$ cat src/rtl/vdp_super_sched_pkg.sv
// Shared types and defaults for the super-resolution VRAM slot scheduler.
package vdp_super_sched_pkg;

  localparam int DEF_READ_LATENCY = 2;
  localparam int DEF_REFRESH_AT_X = 723;

  typedef enum logic [1:0] {OWN_NONE, OWN_CPU, OWN_CMD} owner_t;
  typedef enum logic [1:0] {IDLE, PENDING, INFLIGHT} port_state_t;

  typedef struct packed {
    owner_t     owner;
    logic [1:0] lane;
    logic       wr;
  } tag_t;

  localparam tag_t TAG_NONE = '{owner: OWN_NONE, lane: 2'd0, wr: 1'b0};

  // Requester life cycle: wait for a slot, then stay busy until the ack retires the access.
  function automatic port_state_t port_next(input port_state_t s, input logic req,
                                            input logic gnt, input logic ack);
    port_state_t n;
    n = s;
    case (s)
      IDLE:     if (req) n = PENDING;
      PENDING:  if (gnt) n = INFLIGHT; else if (!req) n = IDLE;
      INFLIGHT: if (ack) n = IDLE;
      default:  n = IDLE;
    endcase
    return n;
  endfunction

endpackage

$ cat src/rtl/vdp_super_rr_arb.sv
// Two-way round-robin picker; bit 0 is the CPU, bit 1 the command engine.
module vdp_super_rr_arb (
  input  logic       clk,
  input  logic       reset,
  input  logic [1:0] req,
  input  logic       grant_en,
  output logic [1:0] grant
);

  logic prio_q, prio_d;  // 0: CPU favoured on a tie

  always_comb begin
    grant  = 2'b00;
    prio_d = prio_q;
    if (grant_en) begin
      if (req == 2'b11) grant = prio_q ? 2'b10 : 2'b01;
      else              grant = req;
    end
    if (grant[0])      prio_d = 1'b1;
    else if (grant[1]) prio_d = 1'b0;
  end

  always_ff @(posedge clk or posedge reset) begin
    if (reset) prio_q <= 1'b0;
    else       prio_q <= prio_d;
  end

endmodule

$ cat src/rtl/vdp_super_vram_sched.sv
// VRAM slot scheduler for super-res mode: display slot, refresh, requester slots.
// Define VDP_SUPER_CMD_PORT_EN to add the command-engine port and round-robin sharing.
module vdp_super_vram_sched
  import vdp_super_sched_pkg::*;
#(
  parameter int READ_LATENCY = DEF_READ_LATENCY,
  parameter int REFRESH_AT_X = DEF_REFRESH_AT_X
) (
  input  logic        clk,
  input  logic        reset,
  input  logic        vdp_super,
  input  logic [10:0] cx,
  input  logic        super_res_drawing,
  input  logic [16:0] super_res_vram_addr,
  input  logic        cpu_req,
  input  logic        cpu_wr,
  input  logic [18:0] cpu_addr,
  input  logic [7:0]  cpu_wdata,
  output logic        cpu_ack,
  output logic [7:0]  cpu_rdata,
`ifdef VDP_SUPER_CMD_PORT_EN
  input  logic        cmd_req,
  input  logic        cmd_wr,
  input  logic [18:0] cmd_addr,
  input  logic [7:0]  cmd_wdata,
  output logic        cmd_ack,
  output logic [7:0]  cmd_rdata,
`endif
  output logic [16:0] vram_addr,
  output logic        vram_wr,
  output logic [3:0]  vram_be,
  output logic [31:0] vram_wdata,
  output logic        vram_refresh,
  input  logic [31:0] vram_rdata
);

  // Decisions are made one cycle ahead so the bus is registered during the slot itself.
  logic [10:0] cx_next;
  logic        refresh_next, disp_next, req_slot_next;

  always_comb begin
    cx_next       = cx + 11'd1;
    refresh_next  = (cx_next == 11'(REFRESH_AT_X));
    disp_next     = vdp_super && super_res_drawing && (cx[1:0] == 2'd0);
    req_slot_next = !cx[0] && !disp_next && !refresh_next;
  end

  port_state_t cpu_st_q, cpu_st_d;
  logic        cpu_elig, gnt_cpu, gnt_any;
  tag_t        exit_tag;
  logic [7:0]  rd_byte;

  assign cpu_elig = (cpu_st_q == PENDING) && cpu_req;

`ifdef VDP_SUPER_CMD_PORT_EN
  port_state_t cmd_st_q, cmd_st_d;
  logic        cmd_elig, gnt_cmd;
  logic [1:0]  grant;

  assign cmd_elig = (cmd_st_q == PENDING) && cmd_req;

  vdp_super_rr_arb u_arb (
    .clk      (clk),
    .reset    (reset),
    .req      ({cmd_elig, cpu_elig}),
    .grant_en (req_slot_next),
    .grant    (grant)
  );

  assign gnt_cpu = grant[0];
  assign gnt_cmd = grant[1];
  assign gnt_any = gnt_cpu || gnt_cmd;
`else
  assign gnt_cpu = req_slot_next && cpu_elig;
  assign gnt_any = gnt_cpu;
`endif

  owner_t      sel_owner;
  logic        sel_wr;
  logic [18:0] sel_addr;
  logic [7:0]  sel_wdata;

  // NOTE: every always_comb output gets a default first so no path can infer a latch.
  always_comb begin
    sel_owner = OWN_CPU;
    sel_wr    = cpu_wr;
    sel_addr  = cpu_addr;
    sel_wdata = cpu_wdata;
`ifdef VDP_SUPER_CMD_PORT_EN
    if (gnt_cmd) begin
      sel_owner = OWN_CMD;
      sel_wr    = cmd_wr;
      sel_addr  = cmd_addr;
      sel_wdata = cmd_wdata;
    end
`endif
  end

  logic [16:0] addr_q, addr_d;
  logic        wr_q, wr_d, refresh_q;
  logic [3:0]  be_q, be_d;
  logic [31:0] wdata_q, wdata_d;
  tag_t        iss_q, iss_d;
  tag_t        pipe_q [READ_LATENCY];
  tag_t        pipe_d [READ_LATENCY];

  always_comb begin
    addr_d  = '0;
    wr_d    = 1'b0;
    be_d    = '0;
    wdata_d = '0;
    iss_d   = TAG_NONE;
    if (disp_next) begin
      addr_d = super_res_vram_addr;
    end else if (gnt_any) begin
      addr_d  = sel_addr[18:2];
      wr_d    = sel_wr;
      be_d    = sel_wr ? (4'b0001 << sel_addr[1:0]) : 4'hF;
      wdata_d = sel_wr ? {4{sel_wdata}} : 32'h0;
      iss_d   = '{owner: sel_owner, lane: sel_addr[1:0], wr: sel_wr};
    end
    pipe_d[0] = iss_q;
    for (int i = 1; i < READ_LATENCY; i++) pipe_d[i] = pipe_q[i-1];
  end

  assign exit_tag = pipe_q[READ_LATENCY-1];
  assign rd_byte  = vram_rdata[{exit_tag.lane, 3'b000} +: 8];
  assign cpu_ack  = (exit_tag.owner == OWN_CPU);
  assign cpu_rdata = (cpu_ack && !exit_tag.wr) ? rd_byte : 8'h00;
  assign cpu_st_d = port_next(cpu_st_q, cpu_req, gnt_cpu, cpu_ack);
`ifdef VDP_SUPER_CMD_PORT_EN
  assign cmd_ack   = (exit_tag.owner == OWN_CMD);
  assign cmd_rdata = (cmd_ack && !exit_tag.wr) ? rd_byte : 8'h00;
  assign cmd_st_d  = port_next(cmd_st_q, cmd_req, gnt_cmd, cmd_ack);
`endif

  // NOTE: state flops use non-blocking assignments so every flop samples pre-edge values.
  always_ff @(posedge clk or posedge reset) begin
    if (reset) begin
      addr_q    <= '0;
      wr_q      <= 1'b0;
      be_q      <= '0;
      wdata_q   <= '0;
      refresh_q <= 1'b0;
      iss_q     <= TAG_NONE;
      cpu_st_q  <= IDLE;
`ifdef VDP_SUPER_CMD_PORT_EN
      cmd_st_q  <= IDLE;
`endif
      // NOTE: the tag pipeline is reset, unlike a data RAM: a stale tag would fire a false ack.
      for (int i = 0; i < READ_LATENCY; i++) pipe_q[i] <= TAG_NONE;
    end else begin
      addr_q    <= addr_d;
      wr_q      <= wr_d;
      be_q      <= be_d;
      wdata_q   <= wdata_d;
      refresh_q <= refresh_next;
      iss_q     <= iss_d;
      cpu_st_q  <= cpu_st_d;
`ifdef VDP_SUPER_CMD_PORT_EN
      cmd_st_q  <= cmd_st_d;
`endif
      for (int i = 0; i < READ_LATENCY; i++) pipe_q[i] <= pipe_d[i];
    end
  end

  assign vram_addr    = addr_q;
  assign vram_wr      = wr_q;
  assign vram_be      = be_q;
  assign vram_wdata   = wdata_q;
  assign vram_refresh = refresh_q;

endmodule

$ cat config.mk
export PLATFORM = ihp-sg13g2
export DESIGN_NAME = vdp_super_vram_sched
export DESIGN_NICKNAME = d
export VERILOG_FILES = /design/src/rtl/vdp_super_sched_pkg.sv /design/src/rtl/vdp_super_rr_arb.sv /design/src/rtl/vdp_super_vram_sched.sv
export SDC_FILE = /design/constraint.sdc
export NUM_CORES = 1
export LEC_CHECK = 0
export BUFFER_PORTS_ARGS = -buffer_cell sg13g2_buf_2
export CAP_MARGIN = 20
export CORE_MARGIN = 17
export CORE_UTILIZATION = 45
export CTS_BUF_LIST = sg13g2_buf_8
export DETAILED_ROUTE_END_ITERATION = 10
export MAX_ROUTING_LAYER = Metal4
export PLACE_DENSITY = 0.86
export RECOVER_POWER = 100
export SYNTH_ARGS = -nofsm -noshare
export SYNTH_HDL_FRONTEND = slang
export SYNTH_SLANG_ARGS = --single-unit
export TNS_END_PERCENT = 10
$ cat constraint.sdc
create_clock -name clk -period 1.91 [get_ports clk]
set_clock_uncertainty 0.15 [all_clocks]
set_input_delay 0 -clock clk [delete_from_list [all_inputs] [get_ports clk]]
set_output_delay 0 -clock clk [all_outputs]
set_load 0.05 [all_outputs]
$ cat ihp-sg13g2_excerpts/config.mk
# Some lines of ihp-sg13g2/config.mk
# A value set with ?= is a default, which the design's own settings replace.
export DONT_USE_CELLS += \
sg13g2_lgcp_1 \
sg13g2_sighold \
sg13g2_slgcp_1 \
sg13g2_dfrbp_2
export CORE_MARGIN ?= 17.5
export PLACE_DENSITY ?= 0.65
export MIN_ROUTING_LAYER    ?= Metal2
export MAX_ROUTING_LAYER    ?= Metal5
$ cat ihp-sg13g2_excerpts/tech.lef
# Some lines of ihp-sg13g2/lef/sg13g2_tech.lef
LAYER Metal1
  TYPE ROUTING ;
  DIRECTION HORIZONTAL ;
  PITCH 0.42 ;
  WIDTH 0.16 ;
END Metal1
LAYER Metal2
  TYPE ROUTING ;
  DIRECTION VERTICAL ;
  PITCH 0.48 ;
  WIDTH 0.20 ;
END Metal2
LAYER Metal3
  TYPE ROUTING ;
  DIRECTION HORIZONTAL ;
  PITCH 0.42 ;
  WIDTH 0.20 ;
END Metal3
LAYER Metal4
  TYPE ROUTING ;
  DIRECTION VERTICAL ;
  PITCH 0.48 ;
  WIDTH 0.20 ;
END Metal4
LAYER Metal5
  TYPE ROUTING ;
  DIRECTION HORIZONTAL ;
  PITCH 0.42 ;
  WIDTH 0.20 ;
END Metal5
# Some lines of ihp-sg13g2/lef/sg13g2_stdcell.lef
SITE CoreSite
  CLASS CORE ;
  SIZE 0.48 BY 3.78 ;
END CoreSite
$ cat ihp-sg13g2_excerpts/setRC.tcl
# Some lines of ihp-sg13g2/setRC.tcl
# kohm/um and pF/um, for estimates until the routed wires are extracted.
set_layer_rc -layer Metal2 -resistance 2.53519E-03 -capacitance 1.69121E-04
set_layer_rc -layer Metal3 -resistance 1.54329E-03 -capacitance 1.82832E-04
set_layer_rc -layer Metal4 -resistance 6.31424E-04 -capacitance 1.66454E-04
set_layer_rc -layer Metal5 -resistance 6.84051E-04 -capacitance 8.57431E-05
set_wire_rc -signal -resistance 2.07259E-03 -capacitance 1.73072E-04
set_wire_rc -clock -resistance 2.48603E-03 -capacitance 1.44812E-04
$ cat ihp-sg13g2_excerpts/cells.lib
/* Excerpt of the cell library that the flow read, with its values unchanged. Cells: for some kinds
   of gate, the type with the most total area after synthesis of run 1. It also covers part of the
   worst setup path after synthesis of run 1. Some of that path's arcs have their delay table, with
   only the index points near the path's slews and loads. Everything else is left out. */
/* ihp-sg13g2/lib/sg13g2_stdcell_typ_1p20V_25C.lib */
library (sg13g2_stdcell_typ_1p20V_25C) {
  delay_model : table_lookup;
  capacitive_load_unit (1,pf);
  leakage_power_unit : "1pW";
  time_unit : "1ns";
  voltage_unit : "1V";
  nom_temperature : 25;
  nom_voltage : 1.2;
  operating_conditions (sg13g2_stdcell_typ_1p20V_25C) {
    process : 1;
    temperature : 25;
    voltage : 1.2;
  }
  lu_table_template (TIMING_DELAY_7x7ds1) {
    variable_1 : input_net_transition;
    variable_2 : total_output_net_capacitance;
  }
  cell (sg13g2_and2_1) {
    area : 9.072;
    cell_leakage_power : 137.61;
    pin (X) {
      direction : "output";
      function : "(A*B)";
    }
    pin (A) {
      direction : "input";
      capacitance : 0.00254256;
    }
    pin (B) {
      direction : "input";
      capacitance : 0.00253612;
    }
  }
  cell (sg13g2_and3_1) {
    area : 12.7008;
    pin (X) {
      direction : "output";
      function : "(A*B*C)";
      timing () {
        related_pin : "C";
        timing_sense : positive_unate;
        timing_type : combinational;
        cell_rise (TIMING_DELAY_7x7ds1) {
          index_1 ("0.0186, 0.0966");
          index_2 ("0.001, 0.0234, 0.039");
          values ( \
            "0.102966, 0.178324, 0.22243", \
            "0.132, 0.208011, 0.252019" \
          );
        }
      }
    }
    pin (A) {
      direction : "input";
      capacitance : 0.00253572;
    }
    pin (B) {
      direction : "input";
      capacitance : 0.00251441;
    }
    pin (C) {
      direction : "input";
      capacitance : 0.00252248;
    }
  }
  cell (sg13g2_buf_4) {
    area : 14.5152;
    pin (X) {
      direction : "output";
      function : "A";
      timing () {
        related_pin : "A";
        timing_sense : positive_unate;
        timing_type : combinational;
        cell_rise (TIMING_DELAY_7x7ds1) {
          index_1 ("0.0966, 0.174, 0.3294");
          index_2 ("0.001, 0.0936");
          values ( \
            "0.112562, 0.189354", \
            "0.142069, 0.221334", \
            "0.186016, 0.270647" \
          );
        }
      }
    }
    pin (A) {
      direction : "input";
      capacitance : 0.00370215;
    }
  }
  cell (sg13g2_dfrbpq_1) {
    area : 48.9888;
    cell_leakage_power : 510.516;
    pin (Q) {
      direction : "output";
      function : "IQ";
      timing () {
        related_pin : "CLK";
        timing_sense : non_unate;
        timing_type : rising_edge;
        cell_rise (TIMING_DELAY_7x7ds1) {
          index_1 ("0.0186, 0.0966, 0.174");
          index_2 ("0.001, 0.0234");
          values ( \
            "0.156312, 0.221556", \
            "0.193883, 0.259702", \
            "0.219552, 0.28525" \
          );
        }
      }
    }
    pin (CLK) {
      direction : "input";
      capacitance : 0.00276968;
    }
    pin (D) {
      direction : "input";
      capacitance : 0.00141962;
    }
    pin (RESET_B) {
      direction : "input";
      capacitance : 0.00508666;
    }
    ff (IQ,IQN) {
      clear : "RESET_B'";
      clocked_on : "CLK";
      next_state : "D";
    }
  }
  cell (sg13g2_mux4_1) {
    area : 38.1024;
    cell_leakage_power : 464.975;
    pin (X) {
      direction : "output";
      function : "(A0*(!S0*!S1))+(A1*(S0*!S1))+(A2*(!S0*S1))+(A3*(S0*S1))";
    }
    pin (A0) {
      direction : "input";
      capacitance : 0.0027824;
    }
    pin (A1) {
      direction : "input";
      capacitance : 0.00275974;
    }
    pin (A2) {
      direction : "input";
      capacitance : 0.00278105;
    }
    pin (A3) {
      direction : "input";
      capacitance : 0.00284281;
    }
    pin (S0) {
      direction : "input";
      capacitance : 0.00824878;
    }
    pin (S1) {
      direction : "input";
      capacitance : 0.00501805;
    }
  }
  cell (sg13g2_nand3_1) {
    area : 9.072;
    pin (Y) {
      direction : "output";
      function : "!(A*B*C)";
      timing () {
        related_pin : "C";
        timing_sense : negative_unate;
        timing_type : combinational;
        cell_fall (TIMING_DELAY_7x7ds1) {
          index_1 ("0.0186, 0.0966, 0.174");
          index_2 ("0.001, 0.0234");
          values ( \
            "0.0571511, 0.192513", \
            "0.0828929, 0.223763", \
            "0.099889, 0.250183" \
          );
        }
      }
    }
    pin (A) {
      direction : "input";
      capacitance : 0.00287977;
    }
    pin (B) {
      direction : "input";
      capacitance : 0.00300949;
    }
    pin (C) {
      direction : "input";
      capacitance : 0.00297917;
    }
  }
  cell (sg13g2_nor2b_1) {
    area : 9.072;
    pin (Y) {
      direction : "output";
      function : "!(A+!B_N)";
      timing () {
        related_pin : "B_N";
        timing_sense : positive_unate;
        timing_type : combinational;
        cell_rise (TIMING_DELAY_7x7ds1) {
          index_1 ("0.0186, 0.0966");
          index_2 ("0.001, 0.0234");
          values ( \
            "0.0718906, 0.203199", \
            "0.105429, 0.236985" \
          );
        }
      }
    }
    pin (A) {
      direction : "input";
      capacitance : 0.00292348;
    }
    pin (B_N) {
      direction : "input";
      capacitance : 0.00226593;
    }
  }
}
======== Use of the excerpt's cells after synthesis of run 1 ========
cells by type
  cell                           count  total area (sq um)
  dfrbpq_1                       44     2,155.5
  mux4_1                         8      304.8
  and2_1                         33     299.4
  and3_1                         8      101.6
  buf_4                          3      43.5
  nor2b_1                        4      36.3
  nand3_1                        1      9.1
  types not in the excerpt (13)  66     631.4
  total                          167    3,581.6

======== Cell delays on the worst setup path before layout of run 1 ========
Ideal clock, no wire load.
launch
  kind .................................... reg-to-reg
  clock arrival at the launching flip-flop .. 0.0000 ns
arc by arc
  cell      arc     edge in and out  input transition (ns)  fanout  load capacitance (pF)  cell delay (ns)
  dfrbpq_1  CLK->Q  rise->rise       0.0000                 2       0.0053                 0.1599
  nor2b_1   B_N->Y  rise->rise       0.0337                 2       0.0062                 0.1088
  nand3_1   C->Y    rise->fall       0.0697                 1       0.0055                 0.1019
  a21oi_2   B1->Y   fall->rise       0.0764                 7       0.0230                 0.1284
  buf_4     A->X    rise->rise       0.1257                 10      0.0266                 0.1451
  and3_1    C->X    rise->rise       0.0475                 1       0.0014                 0.1151
end of the path
  arrival time ............................ 0.7593 ns
  required time ........................... 1.6416 ns
  path slack .............................. 0.8823 ns

==> out/qor.txt, run 1 <==
status - finished, final reports clean
Metal2 Usage GRT - 26.8%
crit start category - input port
WL final - 11.8 mm
max-slew violations - 0
Ys Warns - 1
clk root buf - buf_8
Final Hold Viols - 0
sequential fraction of the synthesis area - 60.2%
Crit Path Class - input port to flip-flop
Die H - 123 microns
post-DP HPWL - 7.77 mm
share of layout cells above drive strength 1 - 27.9%
Post-Syn Nets - 260
row count - 23
Area growth, synth to finish - 63.9%
fraction of the mapped netlist area in simple logic gates - 15.5%
number of diodes - 0
RSZ-0062 raised after global routing - no
drt wl/cell - 31.4 microns
# setup viols final - 0
CP arrival - 1.68 ns
CP Max Fanout - 8
Seq cells post-synth - 44
Critical Path RT - 1.81 ns
max-fanout violation count - 0
slowest stage delay, CP - 0.37 ns
Avg Inst Size Synth - 21.4 sq um
Worst-Skew Late Latency - 0.17 ns
TritonRoute pass-1 iters - 4
share of Yosys cell area claimed by the top area cell type - 60.2%
period utilisation layout - 93.5%
complex-gate fraction of the synthesized area - 8.05%
Post-synth top flop - dfrbpq_1
master of the slowest instance on the critical path - dlygate4sd3_1
TritonCTS buffer count - 9
Clock Sinks - 44
GP Congestion - 0.762
top post-synthesis cells by count - dfrbpq_1 (44), and2_1 (33), buf_1 (26), a21o_1 (18)
Vias - 2050
first-pass GRT wire length - 17.3 mm
HP Class - input port to asynchronous set/reset pin
global routing usage on Metal4 - 1.30%
num ports - 157
XOR/XNOR share of the synthesized area - 0%
dpl ws - 0.623 ns
max_cap viols - 0
power density over the cells - 373 nW/um^2
cells along the critical path - dlygate4sd3_1 -> buf_2 -> nor2b_1 -> nand3_1 -> a21oi_2 -> buf_1 -> buf_2 -> a21o_1 -> dlygate4sd3_1
Slew HR - 85.2%
most common cell in the netlist - dfrbpq_1
Well Taps - 0
Netlist cell types - 20
synthesized area - 3580 sq um
largest net degree at the start of global routing - 9
postcts setup bufs - 0
number of H-tree levels - 3
leakage - 176 nW
actual slew at the worst max-slew pin - 0.370 ns
worst hold slack - 0.0373 ns
Max VDD drop - 2880 uV
drt drc - 0
CTS clock-pin slew for the worst setup and hold paths - 0.03 ns
worst reg2reg path depth - 7
via/cell ratio - 5.45
die width - 123 microns
R2R setup slack - 0.20 ns
Starting Density - 46.4%
leading area contributor after synthesis - dfrbpq_1
global route total overflow - 0
total power - 2.19 mW
initial detailed-routing violation count - 164
initial antenna violation count - 0
global route hottest layer - Metal2
synthesized instance count - 167
largest family of logic cells by synthesized area - simple AND/OR/NAND/NOR gates
core box area - 7720 sq um
setup ws final - 0.124 ns
mux contribution to synthesized area - 8.51%
Max Freq - 560 MHz
kind of end point of the critical path - flip-flop
vias in the first global route - 2101
Max Buffers Root-to-Sink - 2
antenna-violating nets left - 0
gr usage total - 14.8%
die area - 15200 sq um
ranking of synthesized cells by area - dfrbpq_1 (60%), mux4_1 (8.5%), and2_1 (8.4%), a21o_1 (6.4%), buf_1 (5.3%)
fin nets - 467
I/O Buffers - 156
CTS tree - built
post-layout min period - 1.79 ns
Util after Layout - 76.0%
GR Layer Usage Metal3 - 16.0%
setup total negative slack - 0 ns
## state kept, by name (all words and copies together) (netlist names)
name / cells
pipe_d: 4
exit_tag: 4
vram_addr: 17
vram_refresh: 1
vram_wdata: 8
iss_q: 4
vram_be: 4
cpu_st_q: 2
## logic make-up after synthesis
kind of cell	count (synthesis)
AND/OR/NAND/NOR	55
AO/OA/AOI/OAI	24
multiplexers	8
flip-flops	44
buffers and inverters	36
## power breakdown
| group | internal, mW | switching, mW |
|---|---|---|
| sequential | 1.29 | 0.0119 |
| combinational | 0.150 | 0.143 |
| clock | 0.353 | 0.237 |
| total | 1.80 | 0.392 |
## routing by layer
layer | share of wire (%) | up-vias | wire length [microns]
Metal5 | 0 | - | 0
Metal4 | 6.2 | 0 | 729
Metal3 | 45 | 97 | 5310
Metal2 | 49 | 951 | 5760
Metal1 | - | 1002 | -
## worst paths after layout
check,from,to
max,cpu_req,vram_addr[3]
min,reset,vram_wdata[23]
max reg2reg,cpu_st_q[0],vram_addr[3]
min reg2reg,pipe_d[3],exit_tag[3]
max in group asynchronous,reset,vram_addr[16]
min in group clk,super_res_drawing,cpu_st_q[0]
## cell type report
cell class	count	area, sq um
clock buffer	9	212
clock inverter	4	21.8
fill	302	1850
inverter	5	27.2
multi-input combinational	87	1140
sequential	44	2160
timing repair buffer	227	2320
## cells in the final DEF, fill, tap and decap left out
master	instances
a21o_1	18
a21oi_1	1
a21oi_2	1
and2_1	33
and3_1	8
buf_1	79
buf_2	93
buf_8	9
dfrbpq_1	44
dlygate4sd3_1	55
inv_1	9
mux4_1	8
nand2_1	1
nand2b_1	3
nand3_1	1
nand3b_1	1
nor2_1	1
nor2_2	1
nor2b_1	4
nor4_1	1
nor4_2	1
o21ai_1	4
## worst max-delay path: cells and delay by family
kind | cells | cell delay [ns]
buf+inv | 5 | 1.14
simple gates | 2 | 0.27
compound gates | 2 | 0.27
## through the flow
stage	std cells	area, sq um
floorplan	167	3580
global placement	308	4860
detailed placement	308	4860
CTS	376	5990
global route	376	5870
finish	376	5870
## repair_timing
action	CTS	global route
setup endpoints to repair	0	4
hold buffers	55	0
endpoints found under the hold margin	35	0
resized for setup	0	1
Note: power is estimated with default switching activity, not from simulation.
==> inputs of run 2 (changes only) <==
--- a/config.mk
+++ b/config.mk
@@ -6,14 +6,16 @@
 export NUM_CORES = 1
 export LEC_CHECK = 0
 export BUFFER_PORTS_ARGS = -buffer_cell sg13g2_buf_2
-export CAP_MARGIN = 20
+export CELL_PAD_IN_SITES_DETAIL_PLACEMENT = 0
+export CELL_PAD_IN_SITES_GLOBAL_PLACEMENT = 2
 export CORE_MARGIN = 17
-export CORE_UTILIZATION = 45
+export CORE_UTILIZATION = 28
 export CTS_BUF_LIST = sg13g2_buf_8
 export DETAILED_ROUTE_END_ITERATION = 10
 export MAX_ROUTING_LAYER = Metal4
-export PLACE_DENSITY = 0.86
+export PLACE_DENSITY_LB_ADDON = 0.1
 export RECOVER_POWER = 100
+export SETUP_SLACK_MARGIN = 0.15
 export SYNTH_ARGS = -nofsm -noshare
 export SYNTH_HDL_FRONTEND = slang
 export SYNTH_SLANG_ARGS = --single-unit
==> out/qor.txt, run 2 (synthesis gave the netlist of run 1 again) <==
Crit Path Class - input port to flip-flop
reg2reg end - vram_addr[7]
worst reg2reg path depth - 7
CP arrival - 1.58 ns
Worst-Skew Late Latency - 0.17 ns
post-layout min period - 1.68 ns
hold endpoint - exit_tag[1]
placed insts - 306
R2R setup slack - 0.27 ns
crit start category - input port
initial antenna violation count - 0
kind of end point of the critical path - flip-flop
max-fanout violation count - 0
TritonRoute pass-1 iters - 4
Max Buffers Root-to-Sink - 2
TritonCTS buffer count - 9
WL Metal4 - 49 microns
fillers - 749
beginning of the worst hold path - pipe_d[1]
initial detailed-routing violation count - 41
slowest stage delay, CP - 0.36 ns
max_cap viols - 0
CTS clock-pin slew for the worst setup and hold paths - 0.03 ns
GP Congestion - 0.668
period utilisation layout - 87.7%
actual slew at the worst max-slew pin - 0.379 ns
Max VDD drop - 2670 uV
commonest non-fill, non-tap cell in the layout - buf_2
Critical Path RT - 1.81 ns
die area - 21600 sq um
master of the slowest instance on the critical path - dlygate4sd3_1
power density over the cells - 373 nW/um^2
first-pass GRT wire length - 14.1 mm
HP Class - flip-flop to flip-flop
most frequent cells in the layout - buf_2 (92), buf_1 (79), dlygate4sd3_1 (50), dfrbpq_1 (44), and2_1 (33)
drt wl/cell - 25.6 microns
number of diodes - 0
RSZ-0062 raised after global routing - no
clk root buf - buf_8
via/cell ratio - 4.68
WL final - 9.45 mm
I/O Buffers - 156
leakage - 455 nW
CTS tree - built
Slew HR - 84.9%
Hold Path Depth - 0
Final Hold Viols - 0
Starting Density - 29.0%
vias in the first global route - 1956
Vias - 1730
global route total overflow - 0
Die H - 147 microns
DRT Metal2 WL - 5.32 mm
die width - 147 microns
drt drc - 0
cells along the critical path - dlygate4sd3_1 -> buf_2 -> nor2b_1 -> nand3_1 -> a21oi_1 -> buf_1 -> buf_1 -> a21o_1 -> dlygate4sd3_1
Area growth, synth to finish - 61.2%
antenna-violating nets left - 0
setup total negative slack - 0 ns
Well Taps - 0
max-slew violations - 0
num ports - 157
core box area - 12400 sq um
status - finished, final reports clean
post-CTS sizing - 0
Clock Sinks - 44
dpl ws - 0.570 ns
Max Freq - 597 MHz
Worst R2R Start - cpu_st_q[0]
Largest register FFs - 17
post-DP HPWL - 7.67 mm
setup ws final - 0.234 ns
Metal3 Routed Length - 4.09 mm
largest net degree at the start of global routing - 9
# setup viols final - 0
share of layout cells above drive strength 1 - 27.8%
gr usage total - 8.21%
fin nets - 461
row count - 29
CP Max Fanout - 8
Post-Layout Cell Count - 370
number of H-tree levels - 3
-- run 2: changes by cell type in the layout (fill, tap and decap cells not counted), sizes merged --
cell,previous run,this run
buf,181,180
dlygate4sd3,55,50
-- run 2: how the worst max path moves through the flow --
| stage | startpoint | to |
|---|---|---|
| 2_1_floorplan | reset | cpu_st_q[0] |
| 3_3_place_gp | cpu_st_q[0] | vram_addr[8] |
| 3_5_place_dp | cpu_st_q[0] | vram_addr[8] |
| 4_1_cts | cpu_req | vram_addr[8] |
| 5_1_grt | cpu_req | vram_addr[7] |
| 6_report | cpu_req | vram_addr[7] |
-- run 2: through the flow --
step / utilization [%] / hold slack [ns] / instance area, sq um / power, mW
global route: 46.7 / 0.0427 / 5770 / 2.23
CTS: 47.7 / 0.0407 / 5900 / 2.19
finish: 46.7 / 0.0415 / 5770 / 2.15
global placement: 39.2 / 0.0108 / 4850 / 1.54
detailed placement: 39.2 / 0.0134 / 4850 / 1.55
floorplan: - / -0.0635 / 3580 / 1.44
-- run 2: critical path: cells and delay by family --
family,cells,cell delay [ns]
and+or+nand+nor,2,0.19
buffers and inverters,5,1.13
AOI/OAI and AO/OA,2,0.25
-- run 2: power by group --
| group | internal, mW | switching (mW) |
|---|---|---|
| logic | 0.148 | 0.129 |
| registers | 1.30 | 0.0100 |
| clock network | 0.352 | 0.218 |
-- run 2: layout make-up --
cell class | count | area (sq um) | share of cell area (%)
timing repair buffer | 221 | 2220 | 38.5
multi-input combinational | 87 | 1130 | 19.6
inverter | 5 | 27.2 | 0.471
sequential | 44 | 2160 | 37.3
clock buffer | 9 | 212 | 3.68
clock inverter | 4 | 21.8 | 0.377
-- run 2: repair_timing --
| action | CTS | global route |
|---|---|---|
| setup endpoints to repair | 0 | 8 |
| setup buffers | 0 | 1 |
| hold buffers | 50 | 0 |
| endpoints found under the hold margin | 35 | 0 |
-- run 2: per-layer routing --
| metal | track usage (%) | share of wire, % |
|---|---|---|
| Metal5 | - | 0 |
| Metal2 | 15.3 | 56 |
| Metal3 | 9.06 | 43 |
| Metal4 | 0 | 0.52 |
==> inputs of run 3 (changes only) <==
--- a/config.mk
+++ b/config.mk
@@ -10,7 +10,7 @@
 export CELL_PAD_IN_SITES_GLOBAL_PLACEMENT = 2
 export CORE_MARGIN = 17
 export CORE_UTILIZATION = 28
-export CTS_BUF_LIST = sg13g2_buf_8
+export CTS_BUF_LIST = sg13g2_buf_4 sg13g2_buf_8
 export DETAILED_ROUTE_END_ITERATION = 10
 export MAX_ROUTING_LAYER = Metal4
 export PLACE_DENSITY_LB_ADDON = 0.1
==> out/qor.txt, run 3 (synthesis gave the netlist of run 1 again) <==
share of layout cells above drive strength 1 - 26.8%
vias in the first global route - 1979
largest net degree at the start of global routing - 9
num ports - 157
Final Hold Viols - 0
GP Congestion - 0.668
FF+latch area - 2160 sq um
leakage - 448 nW
DRT Metal2 WL - 5.44 mm
fin nets - 472
Area growth, synth to finish - 64.1%
die width - 147 microns
Largest register FFs - 17
total power - 1.95 mW
first-pass GRT wire length - 14.2 mm
Max Freq - 594 MHz
global route total overflow - 0
power density over the cells - 332 nW/um^2
cells along the critical path - dlygate4sd3_1 -> buf_1 -> nor2b_1 -> nand3_1 -> a21oi_1 -> buf_1 -> buf_1 -> and3_1 -> dlygate4sd3_1
commonest non-fill, non-tap cell in the layout - buf_2
core box area - 12400 sq um
Worst-Skew Late Latency - 0.22 ns
slowest stage delay, CP - 0.37 ns
number of diodes - 0
Max VDD drop - 1450 uV
WL final - 9.56 mm
# setup viols final - 0
worst hold slack - 0.0458 ns
Multi-input gate area - 1140 sq um
Well Taps - 0
most frequent cells in the layout - buf_2 (90), buf_1 (81), dlygate4sd3_1 (61), dfrbpq_1 (44), and2_1 (33)
TritonCTS buffer count - 9
critical path startpoint - cx[0]
post-DP HPWL - 7.67 mm
status - finished, final reports clean
initial detailed-routing violation count - 47
Crit Path Class - input port to flip-flop
period utilisation layout - 88.1%
setup total negative slack - 0 ns
max-slew violations - 0
Util after Layout - 47.5%
kind of end point of the critical path - flip-flop
Die H - 147 microns
number of H-tree levels - 3
CTS clock-pin slew for the worst setup and hold paths - 0.04 ns
Seq pwr share - 66.5%
Slew HR - 84.9%
HP Class - flip-flop to flip-flop
Sw Ratio - 17.0%
Clock power frac - 19.0%
Post-Layout Cell Count - 381
CP arrival - 1.64 ns
I/O Buffers - 156
row count - 29
gr usage total - 8.31%
Starting Density - 29.0%
CTS tree - built
Net Switching - 0.331 mW
clk root buf - buf_4
Clock Sinks - 44
Vias - 1758
Comb pwr share - 14.5%
drt drc - 0
Worst R2R Start - cpu_st_q[0]
Metal3 Routed Length - 4.11 mm
placed insts - 306
beginning of the worst hold path - pipe_d[2]
CP Max Fanout - 8
die area - 21600 sq um
drt wl/cell - 25.1 microns
crit start category - input port
Max Buffers Root-to-Sink - 2
internal power - 1.62 mW
actual slew at the worst max-slew pin - 0.380 ns
Critical Path RT - 1.86 ns
Most common cell on crit path - buf_1
fillers - 746
max_cap viols - 0
antenna-violating nets left - 0
max-fanout violation count - 0
via/cell ratio - 4.61
master of the slowest instance on the critical path - dlygate4sd3_1
initial antenna violation count - 0
post-layout min period - 1.68 ns
TritonRoute pass-1 iters - 4
max layer used - Metal4
post-CTS sizing - 0
RSZ-0062 raised after global routing - no
WL Metal4 - 10 microns
[run 3: cell count changes in the layout (fill, tap and decap cells not counted), sizes merged]
cell / change
dlygate4sd3: +11
[run 3: per-stage QoR]
step / setup slack (ns) / instance area [sq um]
after floorplan: 0.784 / 3580
after global placement: 0.607 / 4850
after detailed placement: 0.570 / 4850
after CTS: 0.204 / 5980
after global routing: 0.126 / 5880
final: 0.227 / 5880
[run 3: worst max-delay path: cells and delay by family]
| family | cells | cell delay [ns] |
|---|---|---|
| buf+inv | 5 | 1.19 |
| compound gates | 1 | 0.10 |
| simple gates | 3 | 0.34 |
[run 3: power groups by stage]
stage	Sequential (mW)	Clock, mW	Combinational [mW]
floorplan	1.35	0	0.0906
global placement	1.32	0	0.228
detailed placement	1.32	0	0.229
CTS	1.30	0.389	0.293
global route	1.30	0.423	0.304
finish	1.30	0.371	0.283
[run 3: what timing repair did]
action	in CTS	in global routing
hold buffers	60	1
setup buffers	0	1
endpoints found under the hold margin	36	1
setup endpoints to repair	0	8
[run 3: path summary, 6_finish.rpt]
kind	slack (ns)	cells after the start	endpoint
setup / recovery	0.23	9	vram_wdata[25]
hold / removal	0.05	0	exit_tag[2]
setup reg to reg	0.26	7	vram_wdata[25]
hold reg to reg	0.05	0	exit_tag[2]
max in group asynchronous	0.78	5	vram_be[2]
min in group asynchronous	0.31	3	cpu_st_q[1]
[run 3: final cells by class]
| cell class | count | area share [%] |
|---|---|---|
| clock inverter | 4 | 0.370 |
| timing repair buffer | 232 | 40.8 |
| multi-input combinational | 87 | 19.4 |
| clock buffer | 9 | 2.22 |
| inverter | 5 | 0.463 |
| sequential | 44 | 36.7 |
[run 3: metal layers]
layer	up-vias	global-route usage, %
Metal5	-	-
Metal4	0	0
Metal3	4	9.07
Metal2	747	15.6
Metal1	1007	-
